<file path="config.mk">
export PLATFORM = asap7
export DESIGN_NAME = vga_image_scan_flat
export DESIGN_NICKNAME = d
export VERILOG_FILES = /design/src/rtl/vga_image_scan_if.sv /design/src/rtl/vga_image_scan.sv /design/src/flat_wrapper.sv
export SDC_FILE = /design/constraint.sdc
export NUM_CORES = 1
export LEC_CHECK = 0
export ABC_CLOCK_PERIOD_IN_PS = 760
export BUFFER_PORTS_ARGS = -buffer_cell BUFx2_ASAP7_75t_R
export CAP_MARGIN = 10
export CORE_MARGIN = 1
export CORE_UTILIZATION = 25
export CORNER = TC
export CTS_BUF_LIST = BUFx8_ASAP7_75t_R
export CTS_CLUSTER_DIAMETER = 30
export DETAILED_ROUTE_END_ITERATION = 8
export GPL_TIMING_DRIVEN = 0
export PLACE_DENSITY_LB_ADDON = 0.1
export REMOVE_ABC_BUFFERS = 1
export SLEW_MARGIN = 20
export SYNTH_ARGS = -nofsm -noshare
export SYNTH_HDL_FRONTEND = slang
export SYNTH_SLANG_ARGS = --single-unit
</file>
<file path="constraint.sdc">
# times in ps, capacitances in fF
create_clock -name clk_25M -period 760 [get_ports clk_25M]
set_input_delay 76 -clock clk_25M [delete_from_list [all_inputs] [get_ports clk_25M]]
set_output_delay 76 -clock clk_25M [all_outputs]
set_load 3 [all_outputs]
</file>
<file path="src/rtl/vga_image_scan_if.sv">
// Signal bundle between the VGA scanner, its image ROM and the VGA connector pins.
// The ROM link has no valid/ready: colour_data is taken ROM_LATENCY clocks after image_addr, with no backpressure.
interface vga_image_scan_if #(
  parameter int width    = 24,
  parameter int addrSize = 13
);
  logic [addrSize-1:0] image_addr;
  logic [width-1:0]    colour_data;
  logic [7:0]          vga_r;
  logic [7:0]          vga_g;
  logic [7:0]          vga_b;
  logic                vga_hs;
  logic                vga_vs;
  logic                vga_blank_n;
  logic                frame_start;

  modport master (
    output image_addr, vga_r, vga_g, vga_b, vga_hs, vga_vs, vga_blank_n, frame_start,
    input  colour_data
  );

  modport slave (
    input  image_addr, vga_r, vga_g, vga_b, vga_hs, vga_vs, vga_blank_n, frame_start,
    output colour_data
  );
endinterface

</file>
<file path="src/rtl/vga_image_scan.sv">
// 640x480@60 VGA scanner: raster counters, incremental ROM addressing for a picture window,
// and a sync/blank pipe that matches the ROM latency so pins stay aligned.
module vga_image_scan #(
  parameter int H_ACTIVE    = 640,
  parameter int H_FP        = 16,
  parameter int H_SYNC      = 96,
  parameter int H_BP        = 48,
  parameter int V_ACTIVE    = 480,
  parameter int V_FP        = 10,
  parameter int V_SYNC      = 2,
  parameter int V_BP        = 33,
  parameter int IMG_W       = 80,
  parameter int IMG_H       = 80,
  parameter int IMG_X       = 0,
  parameter int IMG_Y       = 0,
  parameter int width       = 24,
  parameter int addrSize    = 13,
  parameter int ROM_LATENCY = 1,
  parameter logic [width-1:0] BG_COLOUR = '0
) (
  input  logic             clk_25M,
  input  logic             reset,
  vga_image_scan_if.master bus
);

  localparam int H_TOTAL = H_ACTIVE + H_FP + H_SYNC + H_BP;
  localparam int V_TOTAL = V_ACTIVE + V_FP + V_SYNC + V_BP;
  localparam int HW      = $clog2(H_TOTAL);
  localparam int VW      = $clog2(V_TOTAL);
  localparam int PIPE    = 1 + ROM_LATENCY;

  logic [HW-1:0]       r_h_cnt;
  logic [VW-1:0]       r_v_cnt;
  logic [addrSize-1:0] r_image_addr;
  logic [addrSize-1:0] r_next_addr;
  logic [PIPE-1:0]     r_vis_p, r_win_p, r_hs_p, r_vs_p, r_frame_p;
  logic [width-1:0]    r_rgb;
  logic                r_hs, r_vs, r_blank_n, r_frame_start;

  logic          w_h_wrap, w_v_wrap, w_visible, w_in_win, w_hs_n, w_vs_n, w_frame;
  logic [HW-1:0] w_h_rel;
  logic [VW-1:0] w_v_rel;

  assign w_h_wrap  = (r_h_cnt == HW'(H_TOTAL - 1));
  assign w_v_wrap  = (r_v_cnt == VW'(V_TOTAL - 1));
  assign w_visible = (r_h_cnt < HW'(H_ACTIVE)) && (r_v_cnt < VW'(V_ACTIVE));
  assign w_hs_n    = !((r_h_cnt >= HW'(H_ACTIVE + H_FP)) && (r_h_cnt < HW'(H_ACTIVE + H_FP + H_SYNC)));
  assign w_vs_n    = !((r_v_cnt >= VW'(V_ACTIVE + V_FP)) && (r_v_cnt < VW'(V_ACTIVE + V_FP + V_SYNC)));
  assign w_frame   = (r_h_cnt == '0) && (r_v_cnt == '0);

  // Positions left of / above the window wrap to large unsigned values, so one compare per axis suffices.
  assign w_h_rel   = r_h_cnt - HW'(IMG_X);
  assign w_v_rel   = r_v_cnt - VW'(IMG_Y);
  assign w_in_win  = w_visible && (w_h_rel < HW'(IMG_W)) && (w_v_rel < VW'(IMG_H));

  always_ff @(posedge clk_25M or negedge reset) begin
    if (!reset) begin
      r_h_cnt <= '0;
      r_v_cnt <= '0;
    end else if (w_h_wrap) begin
      r_h_cnt <= '0;
      r_v_cnt <= w_v_wrap ? '0 : r_v_cnt + 1'b1;
    end else begin
      r_h_cnt <= r_h_cnt + 1'b1;
    end
  end

  // r_next_addr counts windowed pixels issued this frame; image_addr holds between them.
  always_ff @(posedge clk_25M or negedge reset) begin
    if (!reset) begin
      r_image_addr <= '0;
      r_next_addr  <= '0;
    end else if (w_frame) begin
      r_image_addr <= '0;
      r_next_addr  <= {{(addrSize-1){1'b0}}, w_in_win};
    end else if (w_in_win) begin
      r_image_addr <= r_next_addr;
      r_next_addr  <= r_next_addr + 1'b1;
    end
  end

  always_ff @(posedge clk_25M or negedge reset) begin
    if (!reset) begin
      r_vis_p   <= '0;
      r_win_p   <= '0;
      r_hs_p    <= '1;
      r_vs_p    <= '1;
      r_frame_p <= '0;
    end else begin
      r_vis_p   <= {r_vis_p[PIPE-2:0],   w_visible};
      r_win_p   <= {r_win_p[PIPE-2:0],   w_in_win};
      r_hs_p    <= {r_hs_p[PIPE-2:0],    w_hs_n};
      r_vs_p    <= {r_vs_p[PIPE-2:0],    w_vs_n};
      r_frame_p <= {r_frame_p[PIPE-2:0], w_frame};
    end
  end

  // colour_data is only selected when the delayed window flag is set, keeping ROM X off the pins.
  always_ff @(posedge clk_25M or negedge reset) begin
    if (!reset) begin
      r_rgb         <= '0;
      r_hs          <= 1'b1;
      r_vs          <= 1'b1;
      r_blank_n     <= 1'b0;
      r_frame_start <= 1'b0;
    end else begin
      r_hs          <= r_hs_p[PIPE-1];
      r_vs          <= r_vs_p[PIPE-1];
      r_blank_n     <= r_vis_p[PIPE-1];
      r_frame_start <= r_frame_p[PIPE-1];
      if (!r_vis_p[PIPE-1])
        r_rgb <= '0;
      else if (r_win_p[PIPE-1])
        r_rgb <= bus.colour_data;
      else
        r_rgb <= BG_COLOUR;
    end
  end

  assign bus.image_addr  = r_image_addr;
  assign bus.vga_r       = r_rgb[width-1 -: 8];
  assign bus.vga_g       = r_rgb[width-9 -: 8];
  assign bus.vga_b       = r_rgb[7:0];
  assign bus.vga_hs      = r_hs;
  assign bus.vga_vs      = r_vs;
  assign bus.vga_blank_n = r_blank_n;
  assign bus.frame_start = r_frame_start;

endmodule

</file>
<file path="src/flat_wrapper.sv">
// flat-port wrapper written by rule: the top's interface ports become plain ports
module vga_image_scan_flat 
#(
  parameter int H_ACTIVE    = 640,
  parameter int H_FP        = 16,
  parameter int H_SYNC      = 96,
  parameter int H_BP        = 48,
  parameter int V_ACTIVE    = 480,
  parameter int V_FP        = 10,
  parameter int V_SYNC      = 2,
  parameter int V_BP        = 33,
  parameter int IMG_W       = 80,
  parameter int IMG_H       = 80,
  parameter int IMG_X       = 0,
  parameter int IMG_Y       = 0,
  parameter int width       = 24,
  parameter int addrSize    = 13,
  parameter int ROM_LATENCY = 1,
  parameter logic [width-1:0] BG_COLOUR = '0
)
  (clk_25M, reset, bus_image_addr, bus_vga_r, bus_vga_g, bus_vga_b, bus_vga_hs, bus_vga_vs, bus_vga_blank_n, bus_frame_start, bus_colour_data);
  vga_image_scan_if #(.width(width), .addrSize(addrSize)) bus_i ();
  input  logic clk_25M;
  input  logic reset;
  output wire logic [$bits(bus_i.image_addr)-1:0] bus_image_addr;
  output wire logic [$bits(bus_i.vga_r)-1:0] bus_vga_r;
  output wire logic [$bits(bus_i.vga_g)-1:0] bus_vga_g;
  output wire logic [$bits(bus_i.vga_b)-1:0] bus_vga_b;
  output wire logic [$bits(bus_i.vga_hs)-1:0] bus_vga_hs;
  output wire logic [$bits(bus_i.vga_vs)-1:0] bus_vga_vs;
  output wire logic [$bits(bus_i.vga_blank_n)-1:0] bus_vga_blank_n;
  output wire logic [$bits(bus_i.frame_start)-1:0] bus_frame_start;
  input wire logic [$bits(bus_i.colour_data)-1:0] bus_colour_data;
  assign bus_image_addr = bus_i.image_addr;
  assign bus_vga_r = bus_i.vga_r;
  assign bus_vga_g = bus_i.vga_g;
  assign bus_vga_b = bus_i.vga_b;
  assign bus_vga_hs = bus_i.vga_hs;
  assign bus_vga_vs = bus_i.vga_vs;
  assign bus_vga_blank_n = bus_i.vga_blank_n;
  assign bus_frame_start = bus_i.frame_start;
  assign bus_i.colour_data = bus_colour_data;
  vga_image_scan #(.H_ACTIVE(H_ACTIVE), .H_FP(H_FP), .H_SYNC(H_SYNC), .H_BP(H_BP), .V_ACTIVE(V_ACTIVE), .V_FP(V_FP), .V_SYNC(V_SYNC), .V_BP(V_BP), .IMG_W(IMG_W), .IMG_H(IMG_H), .IMG_X(IMG_X), .IMG_Y(IMG_Y), .width(width), .addrSize(addrSize), .ROM_LATENCY(ROM_LATENCY), .BG_COLOUR(BG_COLOUR)) u_core (.clk_25M(clk_25M), .reset(reset), .bus(bus_i));
endmodule
</file>
==> reports/results.tsv, run 1 <==
metric	value	unit
drc	0	
drive_above_1_share	0.305	
period_share	0.470	
nFillCells	1023	
crit_family	simple AND/OR/NAND/NOR gates	
startpoint_type	register	
timing.critical_path.buf_inv	0	
fin_setup_tns	0	ps
synth-seq-area-share	0.584	
cp-end-kind	register	
synth_compound_area_frac	0.0963	
criticalPathCategory	reg2reg	
synthToLayoutAreaGrowth	23.6	%
fmax	2800	MHz
cts_resized	0	
cts.clk_slew.worst_paths	16	ps
cp_data_arrival_time	394	ps
finalWorstSetupSlack	403	ps
finClkSkew	4.57	ps
fp.dieH	16.8	um
worstMarginPinSlew	189	ps
core_area	214	um2
fin_crit	357	ps
crit_chain	OR5x1 > OR5x1 > OR4x1 > XOR2x2	
finalPower	0.198	mW
p_sw_frac	0.275	
mappedNetlistArea	54.5	um2
cts_buffers	9	
setup_violations	0	
layout.nets	508	
avgSynthCellArea	0.161	um2
drtIter0Drc	91	
cp_slowest_cell	OR5x1	
grt.total_usage	0.0433	
yosys_register_bits	84	
dr.pass1.iters	3	
clock_sinks	84	
power.net_switching	0.0544	mW
synth_warnings	1	
num_io_pins	67	
final_area	67.4	um2
cts.hold.buffers_added	0	
cts_htree_levels	3	
diodes	0	
postCtsSetupBuffers	0	
grt-ovfl-total	0	
fin_cells	593	
slew_violations	0	
hold_viol_final	0	
gp_congestion	0.520	
clk_latency	56	ps
postRouteAntennaNets	0	
rsz0062_at_grt	no	
dieWidth	16.8	um
slew_headroom	0.411	
fp-row-count	54	
final_cell_mix	DFFASRHQNx1, TIEHIx1, BUFx2	
grt_pass1_vias	3122	
cts-root-buf	BUFx8	
synthDistinctLibCells	30	
yosys.area_share.simple	0.200	
clockBufferDepth	2	
initial_utilization	0.255	
place_ws	304	ps
hp-class	in2async	
internal_power	0.144	mW
irDropWorstVdd	0.764	mV
synth_xor_xnor_area_share	0.0385	
path_max_fanout	13	
maxCapViolCount	0	
status	complete, no violations	
wl_per_cell	1.64	um
port_buffers	66	
power_frac_comb	0.080	
clkPwrFrac	0.456	
dp_cells	577	
synth_comb_area_leader	simple AND/OR/NAND/NOR gates	
dp_hpwl	674	um
cp_data_required_time	797	ps
p_seq_frac	0.464	
p_per_area	2940	mW/mm2
grt_pass1_wl	1.56	mm
cellLeakagePower	47.8	nW
dpl-instance-area	65.1	um2
cts_tree	built	
routed_wirelength	970	um
die_area	281	um2
cpPeakStageDelay	96	ps
cpMostUsedCell	OR5x1	
synthAdderAreaFrac	0	
via_per_inst	5.61	
vias	3328	
synthCells	338	
grt_max_degree	32	
stage by stage:
step	utilization	hold slack, ps
global placement	0.301	46.8
global route	0.315	28.3
finish	0.315	27.2
floorplan	-	46.6
detailed placement	0.304	47.4
CTS	0.313	29.0
logic make-up (layout without fill, tap and decap cells):
group / after synthesis / after routing
AND/OR/NAND/NOR: 112 / 112
flip-flops: 84 / 84
buffers and inverters: 82 / 146
AO/OA/AOI/OAI: 46 / 46
XOR/XNOR: 13 / 13
other: 1 / 84
metal layers:
| layer | vias to the layer above | global-route usage | wire length [um] |
|---|---|---|---|
| M4 | 43 | 0.0163 | 67 |
| M6 | 0 | 0 | 0 |
| M3 | 116 | 0.0776 | 449 |
| M7 | - | 0 | 0 |
| M1 | 1281 | - | - |
| M5 | 0 | 0.0193 | 41 |
| M2 | 1888 | 0.101 | 410 |
layout make-up:
class,instances,area [um2],share of cell area
Tap cell,108,3.15,0.0468
Inverter,62,2.73,0.0405
Sequential cell,84,31.8,0.473
Clock inverter,4,0.233,0.00346
Multi-Input combinational cell,171,18.2,0.271
Tie cell,84,3.67,0.0545
Timing Repair Buffer,70,5.76,0.0855
Clock buffer,10,1.75,0.0260
worst reg2reg max path: stages (launching register included):
cell and delay, ps:
DFFASRHQNx1 79, OR5x1 96, OR5x1 82, OR4x1 48, XOR2x2 35
sequential cells by signal (all words and copies together) (netlist names):
signal	flops
u_core.bus.frame_start	1
u_core.bus.image_addr	13
u_core.bus.vga_blank_n	1
u_core.bus.vga_hs	1
u_core.bus.vga_vs	1
u_core.r_frame_p	2
u_core.r_h_cnt	10
u_core.r_hs_p	2
u_core.r_next_addr	13
u_core.r_rgb	24
u_core.r_v_cnt	10
u_core.r_vis_p	2
u_core.r_vs_p	2
u_core.r_win_p	2
cell usage after synthesis:
| library cell | number | area share |
|---|---|---|
| OA21x2 | 2 | 0.0037 |
| XOR2x2 | 6 | 0.018 |
| XNOR2x1 | 1 | 0.0032 |
| OR4x1 | 8 | 0.015 |
| AND4x1 | 3 | 0.0056 |
| NOR3x1 | 4 | 0.012 |
| NAND2x1 | 14 | 0.022 |
| OAI21x1 | 13 | 0.028 |
| AOI21x1 | 3 | 0.0064 |
| BUFx6f | 2 | 0.0053 |
| AND5x1 | 1 | 0.0021 |
| NOR2x1 | 14 | 0.022 |
| AND5x2 | 1 | 0.0053 |
| INVx2 | 1 | 0.0011 |
| AND3x1 | 9 | 0.014 |
| AO21x1 | 6 | 0.0096 |
| AOI22x1 | 1 | 0.0027 |
| INVx1 | 61 | 0.049 |
| DFFASRHQNx1 | 84 | 0.58 |
| AND2x2 | 28 | 0.045 |
| OR5x1 | 6 | 0.013 |
| BUFx3 | 5 | 0.0080 |
| OA211x2 | 17 | 0.036 |
| BUFx2 | 13 | 0.017 |
| TIEHIx1 | 1 | 0.00080 |
| OR3x1 | 16 | 0.026 |
| OR2x2 | 5 | 0.0080 |
| XNOR2x2 | 6 | 0.018 |
| NAND3x1 | 3 | 0.0088 |
| AO22x1 | 4 | 0.0096 |
path summary, 6_finish.rpt:
path                                      from                       end  slack, ps  cells after the start
min in group clk_25M       bus_colour_data[11]          u_core.r_rgb[11]         40                      2
min                                      reset  u_core.bus.image_addr[6]         27                      1
max                          u_core.r_h_cnt[0]         u_core.r_v_cnt[8]        403                      4
max reg2reg                  u_core.r_h_cnt[0]         u_core.r_v_cnt[8]        403                      4
max in group asynchronous                reset         u_core.bus.vga_hs        633                      2
min reg2reg                   u_core.r_vs_p[0]          u_core.r_vs_p[1]         44                      1
power by group through the flow:
stage	sequential (mW)	combinational, mW	clock, mW
after floorplan	0.0940	0.00768	0
after global placement	0.0942	0.0149	0
after detailed placement	0.0941	0.0160	0
after CTS	0.0919	0.0161	0.0930
after global routing	0.0919	0.0170	0.0968
final	0.0919	0.0159	0.0904
Power figures use the tool's default switching activity.
==> inputs of run 2 (changes only) <==
- ABC_CLOCK_PERIOD_IN_PS: 760 -> 340
- clock period: 760 -> 340 ps (I/O delays scaled with it)
==> run 2 against run 1 <==
Flip-flop and latch count did not move. Clock skew down 0.21 ps. First-iteration DRC count rose by 16%. Highest routed layer unchanged. Combinational power increased to 2.5 times the previous value. Critical path depth unchanged. Via count increased by 4.4%. Hold slack got worse by 27 ps. Clock power grew 120%. Setup slack lost 380 ps.
==> reports/results.tsv, run 2 (synthesized netlist as in run 1, its figures left out) <==
metric	value	unit	change
cts_tree	built		
drive_above_1_share	0.347		+0.0418
cts-root-buf	BUFx8		
grt_pass1_vias	3302		+5.8%
grt.total_usage	0.0462		+0.00285
p_per_area	6450	mW/mm2	+120%
cp_data_required_time	388	ps	-410 ps
drtIter0Drc	106		+16%
port_buffers	66		unchanged
dr.pass1.iters	3		unchanged
cts_htree_levels	3		unchanged
dp_hpwl	674	um	unchanged
grt_pass1_wl	1.66	mm	+6.5%
die_area	281	um2	unchanged
fin_crit	321	ps	-36.0 ps
nFillCells	1030		+0.68%
cellLeakagePower	50.0	nW	+4.6%
cp-end-kind	register		
via_per_inst	5.59		-0.35%
initial_utilization	0.255		unchanged
hold_viol_final	0		unchanged
layout.nets	536		+5.5%
period_share	0.944		+0.474
power_frac_comb	0.090		+0.010
path_max_fanout	27		+14
vias	3473		+4.4%
cp_data_arrival_time	369	ps	-26 ps
ff_latch_area	31.8	um2	unchanged
clockBufferDepth	2		unchanged
num_io_pins	67		unchanged
maxCapViolCount	0		unchanged
cts_buffers	9		unchanged
slew_violations	0		unchanged
routed_wirelength	1.02	mm	+5.4%
drc	0		unchanged
dieWidth	16.8	um	unchanged
final_common_cell	BUFx2		
gp_congestion	0.520		unchanged
status	complete, no violations		
hp-class	in2async		
synthToLayoutAreaGrowth	27.4	%	
regMostFlops	u_core.r_rgb		
worstMarginPinSlew	189	ps	-0.0381 ps
largest_register_ffs	24		unchanged
wl_per_cell	1.65	um	+0.61%
internal_power	0.325	mW	+130%
finalPower	0.448	mW	+130%
clk_latency	56	ps	about the same
fp-row-count	54		unchanged
fp.dieH	16.8	um	unchanged
clkPwrFrac	0.452		-0.004
irDropWorstVdd	1.72	mV	+130%
diodes	0		unchanged
multiInputGateArea	18.4	um2	+0.88%
fmax	3120	MHz	+11%
criticalPathCategory	reg2reg		
power.net_switching	0.123	mW	+130%
postRouteAntennaNets	0		unchanged
final_core_util	0.324		+0.00967
rsz0062_at_grt	no		
startpoint_type	register		
finClkSkew	4.36	ps	-0.207 ps
final_cell_mix	BUFx2, DFFASRHQNx1, TIEHIx1		
core_area	214	um2	unchanged
slew_headroom	0.411		about the same
cts.clk_slew.worst_paths	17	ps	about the same
setup_violations	0		unchanged
grt_max_degree	32		unchanged
clock_sinks	84		unchanged
grt-ovfl-total	0		unchanged
p_seq_frac	0.458		-0.006
p_sw_frac	0.275		+0.000392
## run 2: power by group through the flow
stage	Sequential (mW)	Combinational, mW	Clock (mW)
after floorplan	0.210	0.0171	0
after global placement	0.211	0.0332	0
after detailed placement	0.210	0.0358	0
after CTS	0.205	0.0408	0.208
after global routing	0.205	0.0433	0.216
final	0.205	0.0404	0.202
## run 2: through the flow
step / setup WS [ps] / std cells / area, um2 / hold WS [ps] / TNS, ps
finish: 19.1 / 621 / 69.4 / 0.561 / 0
global route: 7.33 / 621 / 69.4 / 2.45 / 0
global placement: -116 / 575 / 64.4 / 46.8 / -1729
CTS: 1.47 / 618 / 69.2 / 2.48 / 0
detailed placement: -116 / 577 / 65.1 / 47.4 / -1727
floorplan: -61.2 / 401 / 56.5 / 7.33 / -740
## run 2: layout make-up
cell class / count / area share
Timing Repair Buffer: 97 / 0.110
Clock inverter: 4 / 0.00336
Inverter: 62 / 0.0397
Multi-Input combinational cell: 172 / 0.265
Sequential cell: 84 / 0.459
Clock buffer: 10 / 0.0252
Tap cell: 108 / 0.0454
Tie cell: 84 / 0.0529
## run 2: final timing paths
path	endpoint	slack, ps	cells after the start	from
min reg2reg	u_core.r_vs_p[1]	44	1	u_core.r_vs_p[0]
min in group clk_25M	u_core.r_rgb[11]	15	3	bus_colour_data[11]
max in group asynchronous	u_core.bus.vga_hs	239	3	reset
max reg2reg	u_core.bus.image_addr[9]	19	4	u_core.r_h_cnt[5]
max	u_core.bus.image_addr[9]	19	4	u_core.r_h_cnt[5]
min	u_core.bus.image_addr[6]	0.6	2	reset
## run 2: critical path: stages, from the launching register on
cell and delay, ps:
DFFASRHQNx1 93, AND4x1 44, AND4x1 36, NAND3x1 59, OA211x2 75
## run 2: per-layer routing
metal | track usage | vias to the layer above | wire length (um)
M7 | 0 | - | 0
M6 | 0 | 0 | 0
M5 | 0.0203 | 0 | 45
M4 | 0.0160 | 44 | 64
M3 | 0.0849 | 123 | 486
M2 | 0.107 | 1965 | 425
M1 | - | 1341 | -
## run 2: what timing repair did
item	in CTS	in global routing
setup endpoints to repair	26	1
resized for setup	5	0
cloned	1	0
pin swaps	2	1
endpoints found under the hold margin	50	0
hold buffers	25	0
setup buffers	1	3
==> inputs of run 3 (changes only) <==
- ABC_CLOCK_PERIOD_IN_PS: 340 -> 265
- clock period: 340 -> 265 ps (I/O delays scaled with it)
==> run 3 against run 2 <==
Register-to-register slack worse by 31 ps. Critical path type unchanged. Clock-buffer cell count stayed put. Routed wire length is 11% higher. Largest cell class unchanged. Sequential power is 28% higher. Final area is 8.7% higher. The run now ends with negative setup slack unresolved.
==> reports/results.tsv, run 3 (synthesized netlist as in run 1, its figures left out) <==
metric	value	unit	change
status	complete, but fails checks		
violations	negative setup slack		
final_cell_mix	BUFx2, DFFASRHQNx1, TIEHIx1		
grtUsagem3	0.0909		+0.00597
setup_violations	15		+15
diodes	0		unchanged
startpoint_type	register		
drive_above_1_share	0.418		+0.0709
grt_pass1_wl	1.73	mm	+4.1%
grt_util_m4	0.0160		unchanged
cts_buffers	9		unchanged
p_sw_frac	0.275		about the same
vias	3725		+7.3%
fp.dieH	16.8	um	unchanged
finalWorstSetupSlack	-12.3	ps	-31.4 ps
hold_ws	7.06	ps	+6.50 ps
cts_htree_levels	3		unchanged
clk_latency	56	ps	about the same
grt-ovfl-total	0		unchanged
slew_headroom	0.528		+0.117
gp_congestion	0.520		unchanged
grt_pass1_vias	3418		+3.5%
largest_register_ffs	24		unchanged
hold_viol_final	0		unchanged
cp-end-kind	register		
internal_power	0.417	mW	+28%
final_common_cell	BUFx2		
final_core_util	0.353		+0.0283
period_share	1.05		+0.102
cts_tree	built		
grt.busiest_layer	M2		
grt_max_degree	32		unchanged
via_per_inst	5.58		-0.29%
num_io_pins	67		unchanged
clkPwrFrac	0.451		about the same
hp-class	in2reg		
routed_wirelength	1.14	mm	+11%
fp-row-count	54		unchanged
m2_length	467	um	+9.9%
clockBufferDepth	2		unchanged
port_buffers	66		unchanged
grt.total_usage	0.0482		+0.00197
regMostFlops	u_core.r_rgb		
worstMarginPinSlew	151	ps	-37.4 ps
gr-usage-m2	0.110		+0.00338
cts.clk_slew.worst_paths	17	ps	about the same
dr.pass1.iters	3		unchanged
dieWidth	16.8	um	unchanged
cts-root-buf	BUFx8		
core_area	214	um2	unchanged
drc	0		unchanged
cp_data_required_time	314	ps	-74 ps
initial_utilization	0.255		unchanged
clock_sinks	84		unchanged
criticalPathCategory	reg2reg		
postRouteAntennaNets	0		unchanged
wl_per_cell	1.70	um	+3.4%
p_seq_frac	0.458		about the same
drtIter0Drc	78		-26%
finClkSkew	4.71	ps	+0.348 ps
fmax	3610	MHz	+16%
fin_crit	277	ps	-43.6 ps
die_area	281	um2	unchanged
power_frac_comb	0.091		about the same
dp_hpwl	674	um	unchanged
rsz0062_at_grt	yes		
path_max_fanout	14		-48%
finalPower	0.575	mW	+28%
power.net_switching	0.158	mW	+28%
m3_length	550	um	+13%
p_per_area	7620	mW/mm2	+18%
irDropWorstVdd	2.20	mV	+28%
maxCapViolCount	0		unchanged
synthToLayoutAreaGrowth	38.5	%	
cp_data_arrival_time	326	ps	-43 ps
slew_violations	0		unchanged
cellLeakagePower	63.8	nW	+27%
wl_m4	76	um	+19%
layout.nets	583		+8.8%
fin_setup_tns	-72.8	ps	-72.8 ps
-- run 3: area by class of cell --
cell class                      instances  area, um2
Inverter                               62       2.78
Tie cell                               84       3.67
Tap cell                              108       3.15
Timing Repair inverter                  2      0.262
Fill cell                            1057        139
Clock buffer                           10       1.75
Multi-Input combinational cell        174       19.7
Timing Repair Buffer                  140       12.1
Clock inverter                          4      0.233
Sequential cell                        84       31.8
-- run 3: worst paths after layout --
| path | start | endpoint | slack [ps] | cells after the start |
|---|---|---|---|---|
| max | u_core.r_v_cnt[6] | u_core.r_next_addr[12] | -12 | 5 |
| min | bus_colour_data[11] | u_core.r_rgb[11] | 7 | 3 |
| max reg2reg | u_core.r_v_cnt[6] | u_core.r_next_addr[12] | -12 | 5 |
| min reg2reg | u_core.r_vs_p[0] | u_core.r_vs_p[1] | 44 | 1 |
| max in group asynchronous | reset | u_core.bus.vga_hs | 171 | 4 |
| min in group asynchronous | reset | u_core.r_rgb[13] | 10 | 3 |
-- run 3: stage by stage --
step	instance area [um2]	instances	worst slack, ps
global route	75.5	668	-16.0
floorplan	56.5	401	-136
finish	75.5	668	-12.3
global placement	64.4	575	-191
CTS	71.9	640	-15.5
detailed placement	65.1	577	-191
-- run 3: what timing repair did --
action                                 4_1_cts  5_1_grt
setup endpoints to repair                   39       35
endpoints found under the hold margin       50        0
cloned                                       2        3
setup buffers                               20       25
resized for setup                           17       17
hold buffers                                27        0
pin swaps                                   16       17
-- run 3: worst max-delay path, stage by stage (launching register included) --
cell         delay (ps)
DFFASRHQNx1          75
AOI21x1              21
OR5x2                74
BUFx12f              30
OR5x1                46
AND3x1               20
-- run 3: power by group through the flow --
stage / sequential (mW) / combinational, mW / clock (mW)
6_report: 0.263 / 0.0523 / 0.260
5_1_grt: 0.263 / 0.0561 / 0.278
4_1_cts: 0.264 / 0.0529 / 0.267
3_5_place_dp: 0.270 / 0.0459 / 0
3_3_place_gp: 0.270 / 0.0426 / 0
2_1_floorplan: 0.270 / 0.0220 / 0
-- run 3: routing by layer --
layer	vias to the layer above	share of wire
M1	1437	-
M2	2105	0.41
M3	140	0.48
M4	43	0.067
M5	0	0.038
M6	0	0
M7	-	0
